### src/rtl/muldiv_unit_pkg.sv
// Shared definitions for the iterative RV32M multiply/divide unit:
// default width, funct3 encodings, FSM states and funct3 decode helpers.
package muldiv_unit_pkg;

  // Operand and result width used when the unit is not overridden
  localparam int DEFAULT_XLEN = 32;

  typedef enum logic [2:0] {
    F3_MUL    = 3'b000,
    F3_MULH   = 3'b001,
    F3_MULHSU = 3'b010,
    F3_MULHU  = 3'b011,
    F3_DIV    = 3'b100,
    F3_DIVU   = 3'b101,
    F3_REM    = 3'b110,
    F3_REMU   = 3'b111
  } funct3_e;

  typedef enum logic [1:0] {
    ST_IDLE = 2'b00,
    ST_CALC = 2'b01,
    ST_DONE = 2'b10
  } state_e;

  // Upper half of the funct3 space is the divide/remainder family
  function automatic logic f3_is_div(input logic [2:0] f);
    return f[2];
  endfunction

  // Remainder forms return the remainder half of the divider
  function automatic logic f3_is_rem(input logic [2:0] f);
    return f[2] & f[1];
  endfunction

  // rs1 is interpreted as signed for these operations
  function automatic logic f3_signed_a(input logic [2:0] f);
    return (f == F3_MULH) || (f == F3_MULHSU) || (f == F3_DIV) || (f == F3_REM);
  endfunction

  // rs2 is interpreted as signed for these operations
  function automatic logic f3_signed_b(input logic [2:0] f);
    return (f == F3_MULH) || (f == F3_DIV) || (f == F3_REM);
  endfunction

endpackage

### src/rtl/muldiv_unit_sign_fixup.sv
// Combinational sign handling around the unsigned iterative core:
// produces operand magnitudes, then applies the final negation and
// the divide-by-zero / signed-overflow result selection.
module sign_fixup
  import muldiv_unit_pkg::*;
#(
  parameter int XLEN = DEFAULT_XLEN
) (
  input  logic [2:0]        i_funct3,
  input  logic [XLEN-1:0]   i_opA,
  input  logic [XLEN-1:0]   i_opB,
  input  logic [2*XLEN-1:0] i_rawAcc,
  output logic [XLEN-1:0]   o_absA,
  output logic [XLEN-1:0]   o_absB,
  output logic [XLEN-1:0]   o_result
);

  localparam logic [XLEN-1:0] MIN_NEG = {1'b1, {(XLEN-1){1'b0}}};

  logic              w_negA;
  logic              w_negB;
  logic              w_isDiv;
  logic              w_isRem;
  logic              w_divZero;
  logic              w_overflow;
  logic [2*XLEN-1:0] w_prod;
  logic [XLEN-1:0]   w_quotRaw;
  logic [XLEN-1:0]   w_remRaw;

  assign w_negA     = f3_signed_a(i_funct3) && i_opA[XLEN-1];
  assign w_negB     = f3_signed_b(i_funct3) && i_opB[XLEN-1];
  assign w_isDiv    = f3_is_div(i_funct3);
  assign w_isRem    = f3_is_rem(i_funct3);
  assign o_absA     = w_negA ? -i_opA : i_opA;
  assign o_absB     = w_negB ? -i_opB : i_opB;
  assign w_divZero  = (i_opB == '0);
  assign w_overflow = f3_signed_b(i_funct3) && (i_opA == MIN_NEG) && (i_opB == '1);

  assign w_prod    = (w_negA ^ w_negB) ? -i_rawAcc : i_rawAcc;
  assign w_quotRaw = i_rawAcc[XLEN-1:0];
  assign w_remRaw  = i_rawAcc[2*XLEN-1:XLEN];

  // Pick the architectural result: product half, special case, or signed quotient/remainder
  always_comb begin
    o_result = '0;
    if (!w_isDiv) begin
      if (i_funct3 == F3_MUL) o_result = w_prod[XLEN-1:0];
      else                    o_result = w_prod[2*XLEN-1:XLEN];
    end else if (w_divZero) begin
      o_result = w_isRem ? i_opA : '1;
    end else if (w_overflow) begin
      o_result = w_isRem ? '0 : MIN_NEG;
    end else if (w_isRem) begin
      o_result = w_negA ? -w_remRaw : w_remRaw;
    end else begin
      o_result = (w_negA ^ w_negB) ? -w_quotRaw : w_quotRaw;
    end
  end

endmodule

### src/rtl/muldiv_unit.sv
// Iterative RV32M multiply/divide unit: one shift-add or restoring
// shift-subtract step per cycle, fixed XLEN-cycle latency, registered
// write-back to the register file with a one-cycle done pulse.
module muldiv_unit
  import muldiv_unit_pkg::*;
#(
  parameter int XLEN = DEFAULT_XLEN
) (
  input  logic            clk,
  input  logic            r,
  input  logic            start,
  input  logic [2:0]      funct3,
  input  logic [XLEN-1:0] dataA,
  input  logic [XLEN-1:0] dataB,
  input  logic [4:0]      rdIn,
  output logic            busy,
  output logic            done,
  output logic [XLEN-1:0] result,
  output logic [4:0]      rdOut,
  output logic            writeEn
);

  localparam int CW = $clog2(XLEN);
  localparam logic [CW-1:0] LAST_ITER = CW'(XLEN - 1);

  state_e            r_state;
  state_e            w_stateNext;
  logic [XLEN-1:0]   r_opA;
  logic [XLEN-1:0]   r_opB;
  logic [2:0]        r_funct3;
  logic [4:0]        r_rd;
  logic [CW-1:0]     r_count;
  logic [2*XLEN-1:0] r_acc;
  logic [XLEN-1:0]   r_result;
  logic [4:0]        r_rdOut;
  logic              r_writeEn;

  logic              w_accept;
  logic              w_lastIter;
  logic              w_isDiv;
  logic [XLEN-1:0]   w_absA;
  logic [XLEN-1:0]   w_absB;
  logic [2*XLEN-1:0] w_accCur;
  logic [2*XLEN-1:0] w_accNext;
  logic [XLEN:0]     w_mulSum;
  logic [XLEN:0]     w_divShift;
  logic [XLEN-1:0]   w_divDiff;
  logic              w_divGe;
  logic [XLEN-1:0]   w_fixed;

  assign w_accept   = (r_state == ST_IDLE) && start;
  assign w_lastIter = (r_state == ST_CALC) && (r_count == LAST_ITER);
  assign w_isDiv    = f3_is_div(r_funct3);

  assign result  = r_result;
  assign rdOut   = r_rdOut;
  assign writeEn = r_writeEn;

  sign_fixup #(.XLEN(XLEN)) u_sign_fixup (
    .i_funct3 (r_funct3),
    .i_opA    (r_opA),
    .i_opB    (r_opB),
    .i_rawAcc (w_accNext),
    .o_absA   (w_absA),
    .o_absB   (w_absB),
    .o_result (w_fixed)
  );

  // One iteration step; the first step seeds the accumulator from the magnitudes
  always_comb begin
    w_accCur = r_acc;
    if (r_count == '0) begin
      w_accCur = w_isDiv ? {{XLEN{1'b0}}, w_absA} : {{XLEN{1'b0}}, w_absB};
    end
    w_mulSum   = {1'b0, w_accCur[2*XLEN-1:XLEN]} + (w_accCur[0] ? {1'b0, w_absA} : '0);
    w_divShift = {w_accCur[2*XLEN-1:XLEN], w_accCur[XLEN-1]};
    w_divGe    = (w_divShift >= {1'b0, w_absB});
    w_divDiff  = w_divShift[XLEN-1:0] - w_absB;
    w_accNext  = {w_mulSum, w_accCur[XLEN-1:1]};
    if (w_isDiv) begin
      if (w_divGe) w_accNext = {w_divDiff, w_accCur[XLEN-2:0], 1'b1};
      else         w_accNext = {w_divShift[XLEN-1:0], w_accCur[XLEN-2:0], 1'b0};
    end
  end

  // FSM state register
  always_ff @(posedge clk or negedge r) begin
    if (!r) r_state <= ST_IDLE;
    else    r_state <= w_stateNext;
  end

  // FSM next-state and status outputs
  always_comb begin
    w_stateNext = r_state;
    busy        = 1'b0;
    done        = 1'b0;
    case (r_state)
      ST_IDLE: if (start) w_stateNext = ST_CALC;
      ST_CALC: begin
        busy = 1'b1;
        if (r_count == LAST_ITER) w_stateNext = ST_DONE;
      end
      ST_DONE: begin
        busy        = 1'b1;
        done        = 1'b1;
        w_stateNext = ST_IDLE;
      end
      default: w_stateNext = ST_IDLE;
    endcase
  end

  // Operand capture, iteration registers and registered write-back
  always_ff @(posedge clk or negedge r) begin
    if (!r) begin
      r_opA     <= '0;
      r_opB     <= '0;
      r_funct3  <= '0;
      r_rd      <= '0;
      r_count   <= '0;
      r_acc     <= '0;
      r_result  <= '0;
      r_rdOut   <= '0;
      r_writeEn <= 1'b0;
    end else begin
      r_writeEn <= 1'b0;
      if (w_accept) begin
        r_opA    <= dataA;
        r_opB    <= dataB;
        r_funct3 <= funct3;
        r_rd     <= rdIn;
        r_count  <= '0;
        r_acc    <= '0;
      end else if (r_state == ST_CALC) begin
        r_acc   <= w_accNext;
        r_count <= r_count + CW'(1);
        if (w_lastIter) begin
          r_result  <= w_fixed;
          r_rdOut   <= r_rd;
          r_writeEn <= (r_rd != '0);
        end
      end
    end
  end

endmodule

### config.mk
export PLATFORM = asap7
export DESIGN_NAME = muldiv_unit
export DESIGN_NICKNAME = d
export VERILOG_FILES = /design/src/rtl/muldiv_unit_pkg.sv /design/src/rtl/muldiv_unit_sign_fixup.sv /design/src/rtl/muldiv_unit.sv
export SDC_FILE = /design/constraint.sdc
export NUM_CORES = 1
export LEC_CHECK = 0
export ABC_AREA = 1
export BUFFER_PORTS_ARGS = -buffer_cell BUFx2_ASAP7_75t_R
export CORE_UTILIZATION = 58
export CORNER = WC
export CTS_CLUSTER_DIAMETER = 30
export DETAILED_ROUTE_END_ITERATION = 10
export PLACE_DENSITY = 0.81
export SYNTH_ARGS = -nofsm -noshare
export SYNTH_HDL_FRONTEND = slang
export SYNTH_SLANG_ARGS = --single-unit
### constraint.sdc
# times in ps, capacitances in fF
create_clock -name clk -period 1190 [get_ports clk]
set_input_delay 178.5 -clock clk [delete_from_list [all_inputs] [get_ports clk]]
set_output_delay 178.5 -clock clk [all_outputs]
set_load 2 [all_outputs]
==> summary.txt <==
Pins Over Slew Limit: 0
Layout cell share with drive strength beyond 1: 24.2%
Gr ovfl total: 0
Drt wl/cell: 2.62 um
CP startpoint: r_funct3[0]$_DFFE_PN0P_
Post-synthesis cell area: 383 sq um
RSZ-0062 raised after global routing: yes
Kind of cell adding the most delay to the critical path: compound AO/OA/AOI/OAI gates
R2r startpoint: r_funct3[0]$_DFFE_PN0P_
Final Hold Viols: 0
Buf/Inv on CP: 8
Port bufs: 114
Worst-skew pair later-pin latency: 135 ps
Global-route wire length before repair: 15,800 um
Post-route ant nets: 0
Clock sinks: 181
Slowest cell on the critical path: DFFASRHQNx1
Max stage delay on crit path: 118 ps
Die X: 27.7 um
DRT iter0 DRCs: 763
Post-layout util: 66.4%
TritonCTS clock tree: built
Top_reg_cell synth: DFFASRHQNx1
M3 routed WL: 5240 um
Clock root buffer master: BUFx8
Min-Delay Path Class: in -> reg
Syn Area/Cell: 0.111 sq um
Clk pin slew, worst setup/hold paths: 24 ps
M4 routed WL: 2140 um
GR Util All Layers: 16.7%
Worst EP required: 1276 ps
Maximum fanout along the worst path: 10
Setup Skew: 25.4 ps
Hold Crit Start: dataB[30]
Fmax: 845 MHz
Post-synth top area cell: DFFASRHQNx1
Critical path startpoint category: flip-flop
CTS max path bufs: 2
DR vias: 32,800
Ports: 115
Drt total wl: 11,000 um
Period utilisation layout: 99.4%
Number of global-route vias before repair: 27,700
Largest net degree at the start of global routing: 75
Nets: 4,043
Post-DR vias/cell: 7.79
Row count: 94
CTS buffer count: 17
Cell variety after synth: 40
Core area: 651 sq um
Dpl hpwl: 9070 um
Min Hold Slack: 72.6 ps
Synth top cells by count: NOR2x1, INVx1, NAND2x1
Tmin final: 1183 ps
Crit Path Class: reg -> reg
Most frequent cell after synthesis: NOR2x1
Die height: 27.7 um
DRC: 0
1st-pass router iterations: 6
Sequential share of the synthesized area: 17.9%
Arr. time, crit path: 1269 ps
Most frequent CP cell: AOI21x1
Synth top area share: 17.9%
Setup crit end kind: flip-flop
Relative slew margins: 4.58%
Setup Viol. Count Final: 0
#FFs+latches synth: 181
Initial Util: 58.8%
Syn Inst Count: 3,460
Area grow syn2layout: 13.0%
Reg area: 68.6 sq um
Die area: 766 sq um
Status: complete, no violations
Largest cells by area after synthesis: DFFASRHQNx1, NOR2x1, OAI21x1, AOI21x1, NAND2x1
Maxcap violations: 0
H-tree levels: 4
CTS hold repair buffers: 0
M2 Routed Length: 3290 um
GPL Wtd Cong: 0.681
Synth async-reset ratio: 100%
Ys Warns: 1
Multi-input gate area: 281 sq um
Fillers: 3,360
Worst Tran Pin Value: 305 ps
ANT cells: 0
-- placed cells by master (no fill, tap or decap), drive strengths merged, types with 9 or more instances in the layout --
cell type	n
NOR2	538
BUF	514
INV	471
NAND2	462
OAI21	350
AOI21	348
AO21	268
DFFASRHQN	181
TIEHI	181
XOR2	128
AND2	87
OA21	87
NAND3	69
AND3	58
OAI22	55
NOR3	49
OR3	23
XNOR2	20
AO32	19
OR2	17
AOI22	9
-- cells by family (layout without fill, tap and decap cells) --
logic type                 after synthesis  in the layout  synth area share [%]
and+or+nand+nor                       1317           1319                  32.9
buffers and inverters                  651            988                  9.15
xor gates and xnor gates               148            148                  6.21
adders and majority gates                7              7                 0.278
other                                    1            181                0.0114
DFF                                    181            181                  17.9
AOI/OAI and AO/OA                     1155           1155                  33.5
-- per-layer routing --
metal / share of wire (%) / global-route usage (%) / vias up
M7: 0.081 / 0.124 / -
M6: 0.16 / 0 / 2
M1: - / - / 12100
M3: 47 / 32.3 / 2986
M2: 30 / 38.4 / 17500
M5: 3.2 / 3.73 / 16
M4: 19 / 7.40 / 288
-- flip-flops by register name, summed over array words and instances, names as in the netlist --
name and flops:
r_funct3 3, r_state 2, writeEn 1, r_rd 5, r_opB 32, r_count 5
result 32, rdOut 5, r_acc 64, r_opA 32
-- final cells by class --
| class | instances | area share (%) |
|---|---|---|
| Clock buffer | 18 | 1.24 |
| Clock inverter | 14 | 0.519 |
| Inverter | 460 | 4.75 |
| Multi-Input combinational cell | 2629 | 65.1 |
| Sequential cell | 181 | 15.9 |
| Tap cell | 236 | 1.59 |
| Tie cell | 181 | 1.83 |
| Timing Repair Buffer | 496 | 9.06 |
-- final timing paths --
kind	depth (start not counted)	slack, ps	end
max	29	7	result[11]$_DFFE_PN0P_
min	2	73	r_opB[30]$_DFFE_PN0P_
max reg2reg	29	7	result[11]$_DFFE_PN0P_
min reg2reg	1	84	r_acc[15]$_DFFE_PN0P_
max in group asynchronous	2	914	r_opA[3]$_DFFE_PN0P_
min in group asynchronous	1	77	result[28]$_DFFE_PN0P_
-- metrics by stage --
step / cell area [sq um] / std cells / setup slack [ps] / setup TNS [ps]
floorplan: 390 / 3640 / 23.6 / 0
global placement: 411 / 4047 / 33.8 / 0
detailed placement: 411 / 4047 / 19.3 / 0
CTS: 418 / 4079 / 11.7 / 0
global route: 432 / 4215 / -21.7 / -195
finish: 432 / 4215 / 6.99 / 0
-- worst reg2reg max path, delay by kind of cell, from the launching register on --
kind	cells	stage delay (ps)
simple gates	9	293
buf+inv	8	334
flops	1	118
compound gates	11	338
xor+xnor	1	54
-- timing repair --
item,in CTS,in global routing
gates resized for setup,0,77
setup buffers,0,128
hold endpoints to repair,0,0
endpoints found under the setup margin,0,29
Power is left out: the tool's default activity adds up to more than one toggle a clock period on the data nets, which glitch-free logic cannot reach.
